[config.mk]
export PLATFORM = asap7
export DESIGN_NAME = fetch_sequencer
export DESIGN_NICKNAME = d
export VERILOG_FILES = /design/src/rtl/fetch_pkg.sv /design/src/rtl/fetch_skid_buf.sv /design/src/rtl/fetch_sequencer.sv
export SDC_FILE = /design/constraint.sdc
export NUM_CORES = 1
export LEC_CHECK = 0
export ABC_CLOCK_PERIOD_IN_PS = 240
export BUFFER_PORTS_ARGS = -buffer_cell BUFx2_ASAP7_75t_R
export CORE_MARGIN = 1
export CORE_UTILIZATION = 52
export CORNER = BC
export CTS_CLUSTER_DIAMETER = 5
export DETAILED_ROUTE_END_ITERATION = 16
export GPL_TIMING_DRIVEN = 0
export PLACE_DENSITY_LB_ADDON = 0.2
export SYNTH_ARGS = -nofsm -noshare
export SYNTH_HDL_FRONTEND = slang
export SYNTH_HIERARCHICAL = 1
export SYNTH_MINIMUM_KEEP_SIZE = 0
export SYNTH_SLANG_ARGS = --single-unit
[constraint.sdc]
# times in ps, capacitances in fF
create_clock -name CLK -period 240 [get_ports CLK]
set_clock_uncertainty 20 [all_clocks]
set_input_delay 24 -clock CLK [delete_from_list [all_inputs] [get_ports CLK]]
set_output_delay 24 -clock CLK [all_outputs]
set_load 5 [all_outputs]
[src/rtl/fetch_pkg.sv]
// Shared types and default widths for the instruction-fetch sequencer and its skid buffer.
package fetch_pkg;

    localparam int ADDR_W  = 24;
    localparam int INSTR_W = 24;
    localparam int PC_STEP = 4;
    localparam logic [23:0] RESET_PC = 24'h000000;

    typedef enum logic [1:0] {
        IDLE,
        FETCH,
        HOLD,
        DRAIN
    } fetch_state_t;

endpackage

[src/rtl/fetch_skid_buf.sv]
// Single-entry parking slot for a fetched {instr, pc} pair that decode could not take yet.
module fetch_skid_buf #(
    parameter int ADDR_W  = fetch_pkg::ADDR_W,
    parameter int INSTR_W = fetch_pkg::INSTR_W
) (
    input  logic               CLK,
    input  logic               rst,
    input  logic               load_i,
    input  logic               pop_i,
    input  logic               flush_i,
    input  logic [INSTR_W-1:0] instr_i,
    input  logic [ADDR_W-1:0]  pc_i,
    output logic               valid_o,
    output logic [INSTR_W-1:0] instr_o,
    output logic [ADDR_W-1:0]  pc_o
);

    logic               valid_q;
    logic [INSTR_W-1:0] instr_q;
    logic [ADDR_W-1:0]  pc_q;

    // Flush wins over load so a redirect can never leave a stale entry behind.
    always_ff @(posedge CLK or negedge rst) begin
        if (!rst) begin
            valid_q <= 1'b0;
            instr_q <= '0;
            pc_q    <= '0;
        end else if (flush_i) begin
            valid_q <= 1'b0;
        end else if (load_i) begin
            valid_q <= 1'b1;
            instr_q <= instr_i;
            pc_q    <= pc_i;
        end else if (pop_i) begin
            valid_q <= 1'b0;
        end
    end

    assign valid_o = valid_q;
    assign instr_o = instr_q;
    assign pc_o    = pc_q;

endmodule

[src/rtl/fetch_sequencer.sv]
// Instruction-fetch control: owns the PC, keeps one memory request in flight and
// feeds the IR/valid/PC tuple to decode, absorbing stalls, redirects and wait-states.
module fetch_sequencer #(
    parameter int              ADDR_W   = fetch_pkg::ADDR_W,
    parameter int              INSTR_W  = fetch_pkg::INSTR_W,
    parameter logic [ADDR_W-1:0] RESET_PC = ADDR_W'(fetch_pkg::RESET_PC),
    parameter int              PC_STEP  = fetch_pkg::PC_STEP
) (
    input  logic               CLK,
    input  logic               rst,
    input  logic               stall_i,
    input  logic               branch_taken_i,
    input  logic [ADDR_W-1:0]  branch_target_i,
    output logic               mem_req_o,
    output logic [ADDR_W-1:0]  mem_addr_o,
    input  logic               mem_ready_i,
    input  logic [INSTR_W-1:0] mem_rdata_i,
    output logic [INSTR_W-1:0] instr_o,
    output logic [ADDR_W-1:0]  instr_pc_o,
    output logic               instr_valid_o,
    output logic [ADDR_W-1:0]  next_pc_o
);
    import fetch_pkg::*;

    localparam logic [ADDR_W-1:0] STEP       = ADDR_W'(PC_STEP);
    localparam logic [ADDR_W-1:0] ALIGN_MASK = ~ADDR_W'(3);

    fetch_state_t       state_q, state_d;
    logic [ADDR_W-1:0]  pc_q, pc_d;
    logic [ADDR_W-1:0]  drainAddr_q, drainAddr_d;
    logic [ADDR_W-1:0]  instrPc_q, instrPc_d;
    logic [INSTR_W-1:0] instr_q, instr_d;
    logic               valid_q, valid_d;

    logic               accept;
    logic               skidLoad, skidPop, skidFlush, skidValid;
    logic [INSTR_W-1:0] skidInstr;
    logic [ADDR_W-1:0]  skidPc;

    assign accept = !stall_i || !valid_q;

    fetch_skid_buf #(
        .ADDR_W  (ADDR_W),
        .INSTR_W (INSTR_W)
    ) u_skid (
        .CLK     (CLK),
        .rst     (rst),
        .load_i  (skidLoad),
        .pop_i   (skidPop),
        .flush_i (skidFlush),
        .instr_i (mem_rdata_i),
        .pc_i    (pc_q),
        .valid_o (skidValid),
        .instr_o (skidInstr),
        .pc_o    (skidPc)
    );

    always_comb begin
        state_d     = state_q;
        pc_d        = pc_q;
        drainAddr_d = drainAddr_q;
        instr_d     = instr_q;
        instrPc_d   = instrPc_q;
        valid_d     = valid_q;
        skidLoad    = 1'b0;
        skidPop     = 1'b0;
        skidFlush   = 1'b0;
        mem_req_o   = 1'b0;
        mem_addr_o  = pc_q;

        case (state_q)
            IDLE: state_d = FETCH;
            FETCH: begin
                mem_req_o = 1'b1;
                if (mem_ready_i) begin
                    pc_d = pc_q + STEP;
                    if (accept) begin
                        instr_d   = mem_rdata_i;
                        instrPc_d = pc_q;
                        valid_d   = 1'b1;
                    end else begin
                        skidLoad = 1'b1;
                        state_d  = HOLD;
                    end
                end else if (accept) begin
                    // Decode consumed the IR and nothing new arrived: present a bubble.
                    valid_d = 1'b0;
                end
            end
            HOLD: begin
                if (!skidValid) begin
                    state_d = FETCH;
                end else if (accept) begin
                    instr_d   = skidInstr;
                    instrPc_d = skidPc;
                    valid_d   = 1'b1;
                    skidPop   = 1'b1;
                    state_d   = FETCH;
                end
            end
            DRAIN: begin
                mem_req_o  = 1'b1;
                mem_addr_o = drainAddr_q;
                if (mem_ready_i) begin
                    state_d = FETCH;
                end
            end
        endcase

        // A redirect overrides every decision above, including a same-cycle IR load.
        if (branch_taken_i) begin
            valid_d   = 1'b0;
            instr_d   = instr_q;
            instrPc_d = instrPc_q;
            skidLoad  = 1'b0;
            skidPop   = 1'b0;
            skidFlush = 1'b1;
            pc_d      = branch_target_i & ALIGN_MASK;
            if (state_q == FETCH && !mem_ready_i) begin
                drainAddr_d = pc_q;
                state_d     = DRAIN;
            end else if (state_q == DRAIN && !mem_ready_i) begin
                state_d = DRAIN;
            end else begin
                state_d = FETCH;
            end
        end
    end

    always_ff @(posedge CLK or negedge rst) begin
        if (!rst) begin
            state_q     <= IDLE;
            pc_q        <= RESET_PC;
            drainAddr_q <= RESET_PC;
            instr_q     <= '0;
            instrPc_q   <= '0;
            valid_q     <= 1'b0;
        end else begin
            state_q     <= state_d;
            pc_q        <= pc_d;
            drainAddr_q <= drainAddr_d;
            instr_q     <= instr_d;
            instrPc_q   <= instrPc_d;
            valid_q     <= valid_d;
        end
    end

    assign instr_o       = instr_q;
    assign instr_pc_o    = instrPc_q;
    assign instr_valid_o = valid_q;
    assign next_pc_o     = instrPc_q + STEP;

endmodule

# Yosys cells after proc, flatten, opt, wreduce, memory -nomap -nowiden
# Index checks and enable logic that the tools add are counted.
# op_classes
n_bitwise	2
n_mux	42
n_eq_ne	13
addsub	2
n_reduce_logical	19
# op_table
op	n
2-to-1 mux 24 bit	12
one-hot mux 24 bit (2 select lines)	2
adder 24 x 3 -> 24 bit, second input constant	2
2-to-1 mux 1 bit	18
2-to-1 mux 2 bit	8
inequality test 3 bit, second input constant	3
inequality test 4 bit, second input constant	2
one-hot mux 2 bit (4 select lines)	1
inequality test 2 bit, second input constant	3
AND reduction 2 bit	3
AND reduction 6 bit	1
nonzero test 2 bit	3
nonzero test 3 bit	2
== test 2 bit, second input constant	2
AND reduction 4 bit	1
zero test 1 bit	3
inequality test 3 x 2 -> 1 bit, second input constant	1
AND reduction 3 bit	1
== test 2 x 1 -> 1 bit, second input constant	1
logical AND 1 bit	2
zero test 2 bit	1
inequality test 2 x 1 -> 1 bit, second input constant	1
NOT 1 bit	2
one-hot mux 1 bit (2 select lines)	1
other kinds (2)	2
# word_totals
reg_bits	148
inputBits	53

# Longest topological paths before layout
# Gate-level depths: netlist (run 1).
# logic_depth
depth_word	9
ltp_mapped	8
mapped_depth_nobuf	6

# Cells and area by module
# Netlist (run 1), hierarchy kept.
# modules_own_cells
module	cells_per_inst	n_inst	area_each_um2	seq_area_each_um2
fetch_sequencer	649	1	85.322	36.013
fetch_skid_buf	214	1	31.493	18.575

# Worst setup path before layout (run 1)
# No wires, ideal clock.
# synth_timing
kind	register -> output
start	register instrPc_q[2], in the netlist instr_pc_o[2]
end	output next_pc_o[20]
slack_ps	-63.4
required_ps	196.0
stages_incl_launch_ff	7
arrival_time_ps	259.4
cell_sequence	DFFASRHQNx1 > OR4x1 > OR5x1 > OR5x1 > BUFx3 > OR4x1 > XNOR2x1
# synth_via
elab_chain_len	1
# synth_lines
item	line	rtl
from (decl)	fetch_sequencer.sv:31	logic [ADDR_W-1:0] instrPc_q, instrPc_d;
from (signal assigned)	fetch_sequencer.sv:143	instrPc_q <= instrPc_d;
adder 24 x 3 -> 24 bit	fetch_sequencer.sv:151	assign next_pc_o = instrPc_q + STEP;
to (decl)	fetch_sequencer.sv:21	output logic [ADDR_W-1:0] next_pc_o
# Every way passes these cells.

# Worst setup path after layout (run 1)
# layout_timing
start	register instrPc_q[3], in the netlist instr_pc_o[3]
end	output next_pc_o[23]
# Same word-level chain as after synthesis.

==> results.md, run 1 <==
- Result of the run: complete, but fails checks
- Failing checks: negative setup slack
- Mean area per synthesized cell: around 0.14 um^2
- Max-slew violation total from the final report: 0
- Count of final setup violators: 41
- CP startpoint kind: flop
- Worst slew pin tran: around 140 ps
- Post-Route Utilization: between 70% and 80%
- Yosys top cell by area: DFFASRHQNx1_ASAP7_75t_R
- Number of global-route vias before repair: around 9.2k
- DIE HEIGHT: about 17 um
- Final nets: 1462
- Wire length of the first global-routing pass: approximately 4400 um
- Commonest non-fill, non-tap cell in the layout: BUFx2_ASAP7_75t_R
- Layout cell share with drive strength beyond 1: between 40% and 50%
- Arrival @ worst endpoint: 302 ps
- Crit-path max FO: 6
- DRC violations left: 0
- Mean routed wirelength per cell: roughly 1.9 um
- TritonCTS clock tree: built
- Commonest non-fill, non-tap cells in the layout: BUFx2_ASAP7_75t_R (322), DFFASRHQNx1_ASAP7_75t_R (144), TIEHIx1_ASAP7_75t_R (144)
- Max rail drop VDD: 7360 uV
- IO buf count: around 150
- Depth of the CTS H-tree: 4
- M4 routed wirelength: approximately 350 um
- Static Leakage: around 97 nW
- Die W: approximately 17 um
- I/O Pins: 151
- Vias per cell: 6.46
- Total chip power: between 3 and 4 mW
- Setup TNS: -1544 ps
- Post-route worst hold slack: around 0.39 ps
- RSZ-0062 raised after global routing: true
- Worst min-delay path category: input pin to asynchronous set/reset pin
- Detailed placement HPWL: approximately 1900 um
- Synth top area cells: DFFASRHQNx1_ASAP7_75t_R (47%), OA21x2_ASAP7_75t_R (8.5%), AO21x1_ASAP7_75t_R (7.4%)
- Aggregate global-route resource usage: roughly an eighth
- M3 wirelength from detailed routing: 1420 um
- Number of standard cells in the final layout excluding fillers: ~1.5k
- Post-layout minimum cycle time: approximately 350 ps
- WL M2: slightly below 1000 um
- Diodes inserted: 0
- Number of buffers added by the clock tree synthesis step: 17
- Most used flip-flop cell after synthesis: DFFASRHQNx1_ASAP7_75t_R
- Register bit count reported by yosys: 144
- Maximum root-to-sink buffer count: 2
- Tightest slew margin relative to the limit: between 50 and 60%
- Worst setup slack before clock tree synthesis: -78.0 ps
- Required time of the critical path: between 150 and 200 ps
- Total cell area at the placement stage: between 100 and 150 um^2
- Insertion delay of the later-clocked pin in the worst-skew pair: between 60 and 70 ps
- Clock slew seen by the registers of the worst setup and hold paths: around 11 ps
- Proportion of synthesized chip area in sequential cells: between 40% and 50%
- Floorplan die area: 289 um^2
- Crit path capture type: primary output
- Final ANT Viol Nets: 0
- Final hold vios: 0
- Weighted congestion reported at the end of routability-driven placement: roughly 0.55
- Instance count after placement with tap cells included: approximately 1.3k
- Post-Synthesis Cells: approximately 860
- Drt pass-1 iters: 4
- Number of vias after detailed routing: around 10k
- Crit path setup slack, layout: -106 ps
- Category of the most critical setup path: flop to primary output
- Ys async rst share: 100%
- Number of different library cells in the post-synthesis netlist: 30
- Fraction of post-synthesis cell area in the top cell type by area: roughly 47%
- Area growth syn-to-layout: 42.8%
- Area of the core: ~220 um^2
- Syn Std Cell Area: 117 um^2
- Maximum Capacitance Violations: 0
- Power per Cell Area: around 20000 nW/um^2
- Site row count: 55
- Tcrit/Tclk final: 144%
- Yosys warning count: 33
- Buffer type at the clock tree root: BUFx4_ASAP7_75t_R
- DRT Wirelength: approximately 2800 um
- Starting Density: about 53%
- Largest net degree at the start of global routing: slightly above 60
- GR Overflow Total: 0
- Sink count of the clock tree: around 140
- Top achievable clock speed: around 2.9 GHz
- Post-route cell area: between 150 and 200 um^2
- Detailed router's first-iteration violation count: around 230
cell type report:
type	count	area, um^2
multi-input combinational	530	52.8
tie	148	6.47
buffer	59	6.36
clock inverter	8	0.642
clock buffer	23	4.33
tap	110	3.21
sequential	144	54.6
fill	1084	55.4
inverter	126	5.58
timing repair buffer	383	32.7
synth_stat cells, types with 2 or more instances:
master / number
NOR2x1_ASAP7_75t_R: 7
OAI21x1_ASAP7_75t_R: 7
AND5x1_ASAP7_75t_R: 2
OR4x1_ASAP7_75t_R: 14
OR2x2_ASAP7_75t_R: 6
TIEHIx1_ASAP7_75t_R: 2
OR5x1_ASAP7_75t_R: 8
AND2x2_ASAP7_75t_R: 21
AO21x2_ASAP7_75t_R: 20
AO21x1_ASAP7_75t_R: 99
BUFx2_ASAP7_75t_R: 50
NAND2x1_ASAP7_75t_R: 93
DFFASRHQNx1_ASAP7_75t_R: 144
INVx1_ASAP7_75t_R: 125
AND3x1_ASAP7_75t_R: 96
OAI22x1_ASAP7_75t_R: 2
OR3x1_ASAP7_75t_R: 19
XNOR2x1_ASAP7_75t_R: 4
XNOR2x2_ASAP7_75t_R: 29
BUFx6f_ASAP7_75t_R: 7
BUFx3_ASAP7_75t_R: 3
OA21x2_ASAP7_75t_R: 97
registers in the layout, summed over array words and instances (netlist names):
signal	count
drainAddr_q	22
instr_o	24
instr_pc_o	24
instr_valid_o	1
pc_q	22
state_q	2
u_skid/instr_o	24
u_skid/pc_o	24
u_skid/valid_o	1
power by group:
group	switching, mW	total [mW]	leakage, nW	internal, mW
sequential	0.135	1.12	16.7	0.987
clock	0.362	0.878	4.51	0.515
combinational	0.685	1.39	75.5	0.705
total	1.18	3.39	96.7	2.21
repair_timing:
action,4_1_cts,5_1_grt
pin swaps,15,28
hold buffers,177,6
setup buffers,24,23
endpoints found under the setup margin,137,111
cloned,2,4
hold endpoints to repair,223,6
resized for setup,167,33
final timing paths:
check | startpoint | slack [ps] | endpoint | cells past startpoint
min in group CLK | branch_target_i[10] | 1 | pc_q[10] | 6
worst max register to register | state_q[1] | -3 | pc_q[13] | 10
worst max-delay path | instr_pc_o[3] | -106 | next_pc_o[23] | 7
max in group asynchronous | rst | 115 | instr_pc_o[17] | 6
worst min-delay path | rst | 0.4 | instr_o[17] | 5
worst min register to register | instr_o[12] | 28 | instr_o[12] | 2
routing by layer:
layer	GRT usage (%)	share of wire, %
M6	0	0
M4	3.38	12
M3	24.8	50
M5	2.48	2.7
M2	27.4	35
M7	0	0
cell families (layout without fill, tap and decap cells):
family	after synthesis	count (layout)	share of synthesized area, %
XOR/XNOR	34	34	4.72
AO/OA/AOI/OAI	228	228	18.9
AND/OR/NAND/NOR	268	268	20.6
other	3	148	0.112
flip-flops	144	144	46.7
buffers and inverters	186	599	8.96
worst max-delay path, cell delays in order, from the launching register on:
cell and delay, ps:
DFFASRHQNx1_ASAP7_75t_R 43, OR4x1_ASAP7_75t_R 31, OR5x1_ASAP7_75t_R 38, OR5x1_ASAP7_75t_R 41, BUFx3_ASAP7_75t_R 21, OR4x1_ASAP7_75t_R 31, XNOR2x1_ASAP7_75t_R 17, BUFx3_ASAP7_75t_R 17
Note: power is estimated with default switching activity, not from simulation.
==> run 2: changes to the inputs <==
--- a/config.mk
+++ b/config.mk
@@ -6,12 +6,12 @@
 export NUM_CORES = 1
 export LEC_CHECK = 0
 export ABC_CLOCK_PERIOD_IN_PS = 240
-export BUFFER_PORTS_ARGS = -buffer_cell BUFx2_ASAP7_75t_R
 export CORE_MARGIN = 1
-export CORE_UTILIZATION = 52
+export CORE_UTILIZATION = 58
 export CORNER = BC
 export CTS_CLUSTER_DIAMETER = 5
 export DETAILED_ROUTE_END_ITERATION = 16
+export DONT_BUFFER_PORTS = 1
 export GPL_TIMING_DRIVEN = 0
 export PLACE_DENSITY_LB_ADDON = 0.2
 export SYNTH_ARGS = -nofsm -noshare
==> results.md, run 2 (synthesized netlist as in run 1, its figures left out) <==
- Total cell area at the placement stage: 126 um^2 (was 138 um^2)
- Post-route cell area: 155 um^2 (was 167 um^2)
- Sink count of the clock tree: 144 (unchanged)
- Post-layout minimum cycle time: 371 ps (was 346 ps)
- Largest net degree at the start of global routing: 145 (was 62)
- Vias per cell: 6.80 (was 6.46)
- Insertion delay of the later-clocked pin in the worst-skew pair: 62 ps (was 64 ps)
- Die W: 16.2 um (was 17.0 um)
- Final nets: 1358 (was 1462)
- Diodes inserted: 0 (unchanged)
- Clock slew seen by the registers of the worst setup and hold paths: 12 ps (was 11 ps)
- Weighted congestion reported at the end of routability-driven placement: 0.561 (was 0.547)
- Final ANT Viol Nets: 0 (unchanged)
- Tcrit/Tclk final: 155% (was 144%)
- Max-slew violation total from the final report: 0 (unchanged)
- Buffers & Inverters on Critical Path: 1 (was 2)
- TritonCTS clock tree: built (unchanged)
- Crit-path cells: OR4x1, OR5x1, OR5x1, BUFx3, OR4x1, XNOR2x1 (was OR4x1, OR5x1, OR5x1, BUFx3, OR4x1, XNOR2x1, BUFx3)
- Depth of the CTS H-tree: 4 (unchanged)
- Count of final setup violators: 44 (was 41)
- Site row count: 52 (was 55)
- Dominant delay contributor by cell family on the critical path: simple AND/OR/NAND/NOR gates (unchanged)
- CP startpoint kind: flop (unchanged)
- GR Overflow Total: 0 (unchanged)
- Category of the most critical setup path: flop to primary output (unchanged)
- Top achievable clock speed: 2.70 GHz (was 2.89 GHz)
- Maximum Capacitance Violations: 0 (unchanged)
- Commonest non-fill, non-tap cells in the layout: BUFx2_ASAP7_75t_R (273), DFFASRHQNx1_ASAP7_75t_R (144), TIEHIx1_ASAP7_75t_R (144) (was BUFx2_ASAP7_75t_R (322), DFFASRHQNx1_ASAP7_75t_R (144), TIEHIx1_ASAP7_75t_R (144))
- Commonest non-fill, non-tap cell in the layout: BUFx2_ASAP7_75t_R (unchanged)
- DRT Wirelength: 2870 um (was 2840 um)
- RSZ-0062 raised after global routing: true (unchanged)
- Number of vias after detailed routing: 9676 (was 9895)
- Wire length of the first global-routing pass: 4460 um (was 4430 um)
- Crit path setup slack, layout: -131 ps (was -106 ps)
- Number of global-route vias before repair: 8979 (was 9212)
- Tightest slew margin relative to the limit: 18.5% (was 57.1%)
- Buffer type at the clock tree root: BUFx4_ASAP7_75t_R (unchanged)
- Post-route worst hold slack: 2.32 ps (was 0.386 ps)
- Worst min-delay path category: input pin to flop (was input pin to asynchronous set/reset pin)
- Area growth syn-to-layout: 33.0% (was 42.8%)
- Detailed placement HPWL: 1750 um (was 1850 um)
- Area of the core: 199 um^2 (was 222 um^2)
- Mean routed wirelength per cell: 2.02 um (was 1.85 um)
- Drt pass-1 iters: 4 (unchanged)
- Arrival @ worst endpoint: 327 ps (was 302 ps)
- Layout cell share with drive strength beyond 1: 42.5% (was 47.3%)
- Floorplan die area: 262 um^2 (was 289 um^2)
- Aggregate global-route resource usage: 13.1% (was 11.9%)
- I/O Pins: 151 (unchanged)
- Crit-path slowest cell: DFFASRHQNx1_ASAP7_75t_R (unchanged)
- Critical path's largest stage delay: 69 ps (was 43 ps)
- Maximum root-to-sink buffer count: 2 (unchanged)
- Failing checks: negative setup slack (unchanged)
- Worst slew pin tran: 261 ps (was 137 ps)
- Power per Cell Area: 20300 nW/um^2 (about the same)
- Detailed router's first-iteration violation count: 253 (was 234)
- Final hold vios: 0 (unchanged)
- Crit path capture type: primary output (unchanged)
- Starting Density: 58.8% (was 52.6%)
- Static Leakage: 86.0 nW (was 96.7 nW)
- Required time of the critical path: 196 ps (about the same)
- DRC violations left: 0 (unchanged)
- DIE HEIGHT: 16.2 um (was 17.0 um)
- Crit-path max FO: 7 (was 6)
- Max rail drop VDD: 7390 uV (was 7360 uV)
- Number of buffers added by the clock tree synthesis step: 17 (unchanged)
- IO buf count: 0 (was 146)
- Result of the run: complete, but fails checks (unchanged)
[run 2: changes by cell type in the layout (fill, tap and decap cells not counted), moves of 9 or more]
cell,before,now
BUFx3_ASAP7_75t_R,55,38
BUFx6f_ASAP7_75t_R,54,22
NAND2x2_ASAP7_75t_R,15,6
NAND2x1_ASAP7_75t_R,79,88
BUFx2_ASAP7_75t_R,322,273
[run 2: repair_timing]
item / CTS / global route
setup buffers: 23 / 16
gates cloned: 4 / 3
hold buffers: 233 / 1
endpoints found under the hold margin: 251 / 5
setup endpoints to repair: 138 / 142
pin swaps: 17 / 13
[run 2: through the flow]
step | worst slack, ps | TNS [ps] | total power, mW | instances | utilization [%]
after detailed placement | -88.7 | -2163 | 2.06 | 1112 | 63.6
after global placement | -89.9 | -2197 | 2.06 | 1112 | 63.6
after floorplan | -61.3 | -418 | 1.99 | 1008 | -
final | -131 | -1856 | 3.16 | 1422 | 78.2
after global routing | -141 | -2209 | 3.23 | 1422 | 78.2
after CTS | -138 | -2061 | 3.12 | 1404 | 76.8
[run 2: power breakdown]
group	switching [mW]	total (mW)	internal (mW)
clock network	0.362	0.911	0.549
registers	0.145	1.13	0.988
logic	0.622	1.12	0.495
[run 2: area by class of cell]
cell class | count | area, um^2
timing repair buffer | 279 | 22.1
tap | 104 | 3.03
inverter | 126 | 5.60
clock buffer | 26 | 4.71
tie | 148 | 6.47
fill | 895 | 43.3
multi-input combinational | 531 | 52.5
clock inverter | 6 | 0.525
buffer | 58 | 5.86
sequential | 144 | 54.6
[run 2: final timing paths]
kind,startpoint,to,slack [ps],cells past startpoint
setup / recovery,instr_pc_o[2],next_pc_o[23],-131,6
hold / removal,mem_rdata_i[2],u_skid/instr_o[2],2,6
setup reg to reg,state_q[1],instr_o[0],-4,9
hold reg to reg,instr_o[22],instr_o[22],28,2
max in group asynchronous,rst,drainAddr_q[18],100,6
min in group asynchronous,rst,u_skid/instr_o[17],11,6
[run 2: worst reg2reg max path, stage by stage, from the launching register on]
cell and delay (ps):
DFFASRHQNx1_ASAP7_75t_R 43, BUFx3_ASAP7_75t_R 20, BUFx6f_ASAP7_75t_R 14, OR3x1_ASAP7_75t_R 25, AO221x2_ASAP7_75t_R 34, BUFx6f_ASAP7_75t_R 20
BUFx6f_ASAP7_75t_R 15, NAND2x1_ASAP7_75t_R 8, OA21x2_ASAP7_75t_R 17, BUFx2_ASAP7_75t_R 13
[run 2: routing by layer]
| layer | vias up | global-route usage (%) | wire (um) |
|---|---|---|---|
| M7 | - | 0 | 0 |
| M6 | 0 | 0 | 0 |
| M5 | 0 | 3.71 | 103 |
| M4 | 124 | 4.50 | 422 |
| M3 | 868 | 26.8 | 1420 |
| M2 | 5131 | 29.1 | 922 |
| M1 | 3553 | - | - |
==> run 3: changes to the inputs <==
--- a/config.mk
+++ b/config.mk
@@ -12,8 +12,8 @@
 export CTS_CLUSTER_DIAMETER = 5
 export DETAILED_ROUTE_END_ITERATION = 16
 export DONT_BUFFER_PORTS = 1
-export GPL_TIMING_DRIVEN = 0
 export PLACE_DENSITY_LB_ADDON = 0.2
+export SKIP_LAST_GASP = 1
 export SYNTH_ARGS = -nofsm -noshare
 export SYNTH_HDL_FRONTEND = slang
 export SYNTH_HIERARCHICAL = 1
==> results.md, run 3 (synthesized netlist as in run 1, its figures left out) <==
- Crit-path slowest cell: DFFASRHQNx1_ASAP7_75t_R (unchanged)
- Arrival @ worst endpoint: 281 ps (was 327 ps)
- Maximum Capacitance Violations: 0 (unchanged)
- Vias per cell: 6.81 (was 6.80)
- Mean routed wirelength per cell: 1.99 um (was 2.02 um)
- Aggregate global-route resource usage: 12.5% (was 13.1%)
- Final nets: 1343 (was 1358)
- Failing checks: negative setup slack (unchanged)
- Source of the worst hold timing path: mem_rdata_i[21] (was mem_rdata_i[2])
- Area growth syn-to-layout: 32.1% (was 33.0%)
- I/O Pins: 151 (unchanged)
- Weighted congestion reported at the end of routability-driven placement: 0.553 (was 0.561)
- Crit path capture type: primary output (unchanged)
- Floorplan die area: 262 um^2 (unchanged)
- Most frequent cell on the critical path: OR5x1_ASAP7_75t_R
- Sink count of the clock tree: 144 (unchanged)
- Required time of the critical path: 196 ps (about the same)
- Final ANT Viol Nets: 0 (unchanged)
- Clock slew seen by the registers of the worst setup and hold paths: 12 ps (about the same)
- Tightest slew margin relative to the limit: 18.0% (was 18.5%)
- Drt pass-1 iters: 4 (unchanged)
- Total cell area at the placement stage: 126 um^2 (about the same)
- Commonest non-fill, non-tap cell in the layout: BUFx2_ASAP7_75t_R (unchanged)
- Category of the most critical setup path: flop to primary output (unchanged)
- Post-Route Utilization: 77.7% (was 78.2%)
- Final hold vios: 0 (unchanged)
- Number of vias after detailed routing: 9586 (was 9676)
- Crit path setup slack, layout: -85.4 ps (was -131 ps)
- Static Leakage: 84.1 nW (was 86.0 nW)
- Maximum root-to-sink buffer count: 2 (unchanged)
- TritonCTS clock tree: built (unchanged)
- Post-route cell area: 154 um^2 (was 155 um^2)
- DRC violations left: 0 (unchanged)
- DRT Wirelength: 2790 um (was 2870 um)
- Diodes inserted: 0 (unchanged)
- Worst reg2reg startpoint: state_q[1] (unchanged)
- Post-layout minimum cycle time: 325 ps (was 371 ps)
- Die W: 16.2 um (unchanged)
- Worst slew pin tran: 262 ps (was 261 ps)
- Startpoint of the most critical setup path: instr_pc_o[8] (was instr_pc_o[2])
- Number of buffers added by the clock tree synthesis step: 17 (unchanged)
- Commonest non-fill, non-tap cells in the layout: BUFx2_ASAP7_75t_R (251), DFFASRHQNx1_ASAP7_75t_R (144), TIEHIx1_ASAP7_75t_R (144) (was BUFx2_ASAP7_75t_R (273), DFFASRHQNx1_ASAP7_75t_R (144), TIEHIx1_ASAP7_75t_R (144))
- Number of global-route vias before repair: 8735 (was 8979)
- Total chip power: 3.18 mW (was 3.16 mW)
- Detailed router's first-iteration violation count: 227 (was 253)
- Max-slew violation total from the final report: 0 (unchanged)
- Tcrit/Tclk final: 136% (was 155%)
- Buffer type at the clock tree root: BUFx4_ASAP7_75t_R (unchanged)
- Insertion delay of the later-clocked pin in the worst-skew pair: 63 ps (was 62 ps)
- Layout cell share with drive strength beyond 1: 42.9% (was 42.5%)
- Area of the core: 199 um^2 (unchanged)
- Result of the run: complete, but fails checks (unchanged)
- Detailed placement HPWL: 1570 um (was 1750 um)
- Crit-path max FO: 6 (was 7)
- Wire length of the first global-routing pass: 4280 um (was 4460 um)
- Depth of the CTS H-tree: 4 (unchanged)
- Site row count: 52 (unchanged)
- Top achievable clock speed: 3.07 GHz (was 2.70 GHz)
- GR Overflow Total: 0 (unchanged)
- Count of final setup violators: 48 (was 44)
- Power per Cell Area: 20600 nW/um^2 (was 20300 nW/um^2)
- Starting Density: 58.8% (unchanged)
- Max rail drop VDD: 8990 uV (was 7390 uV)
- Critical path's largest stage delay: 43 ps (was 69 ps)
- RSZ-0062 raised after global routing: true (unchanged)
- Crit-path cells: OR3x1, OR5x1, OR5x1, BUFx6f, OR4x1, XNOR2x1 (was OR4x1, OR5x1, OR5x1, BUFx3, OR4x1, XNOR2x1)
- IO buf count: 0 (unchanged)
- Largest net degree at the start of global routing: 145 (unchanged)
- Worst min-delay path category: input pin to flop (unchanged)
- CP startpoint kind: flop (unchanged)
- DIE HEIGHT: 16.2 um (unchanged)
- Post-route worst hold slack: 2.40 ps (was 2.32 ps)
==> run 3: cell types whose count changed in the layout (fill, tap and decap cells not counted), sizes merged <==
cell	change
OR4	-1
INV	+4
BUF	-18
==> run 3: power by group <==
part	switching, mW	leakage, nW	total (mW)	internal, mW
sequential	0.123	16.7	1.11	0.988
combinational	0.652	62.7	1.16	0.508
clock	0.382	4.74	0.908	0.526
total	1.16	84.1	3.18	2.02
==> run 3: repair_timing <==
action,CTS,global route
pin swaps,14,18
setup endpoints to repair,38,74
cloned,3,4
hold buffers,231,21
setup buffers,9,6
endpoints found under the hold margin,274,27
==> run 3: cell type report <==
| type | count | area (um^2) |
|---|---|---|
| repair buffers | 323 | 26.2 |
| tie cells | 148 | 6.47 |
| multi-input cells | 530 | 53.2 |
| well taps | 104 | 3.03 |
| clock buffers | 22 | 4.32 |
| fillers | 926 | 44.3 |
| flip-flops and latches | 144 | 54.6 |
| inverters | 126 | 5.55 |
| clock inverters | 10 | 0.875 |
==> run 3: critical path: cells and delay by family, from the launching register on <==
kind / cells / cell delay, ps
AND/OR/NAND/NOR: 4 / 129
flip-flops: 1 / 43
XOR/XNOR: 1 / 27
buffers and inverters: 1 / 16
==> run 3: worst paths after layout <==
| kind | end | slack (ps) | cells past startpoint |
|---|---|---|---|
| max in group asynchronous | pc_q[17] | 104 | 6 |
| hold / removal | u_skid/instr_o[21] | 2 | 6 |
| hold reg to reg | u_skid/pc_o[12] | 28 | 2 |
| setup reg to reg | instr_pc_o[16] | -5 | 8 |
| setup / recovery | next_pc_o[23] | -85 | 6 |
| min in group asynchronous | instr_o[17] | 9 | 6 |
==> run 3: per-layer routing <==
metal	share of wire [%]	routed length (um)	global-route usage (%)	vias to the layer above
M1	-	-	-	3521
M7	0	0	0	-
M3	50	1400	25.9	840
M4	15	407	4.11	102
M5	2.9	81	2.90	0
M2	32	906	28.5	5123
M6	0	0	0	0
==> run 3: per-stage QoR <==
stage | setup TNS (ps) | worst slack (ps) | std cells
after floorplan | -418 | -61.3 | 1008
after global placement | -124 | -25.6 | 1103
after detailed placement | -129 | -26.2 | 1103
after CTS | -939 | -85.7 | 1378
after global routing | -1350 | -92.9 | 1407
final | -1010 | -85.4 | 1407
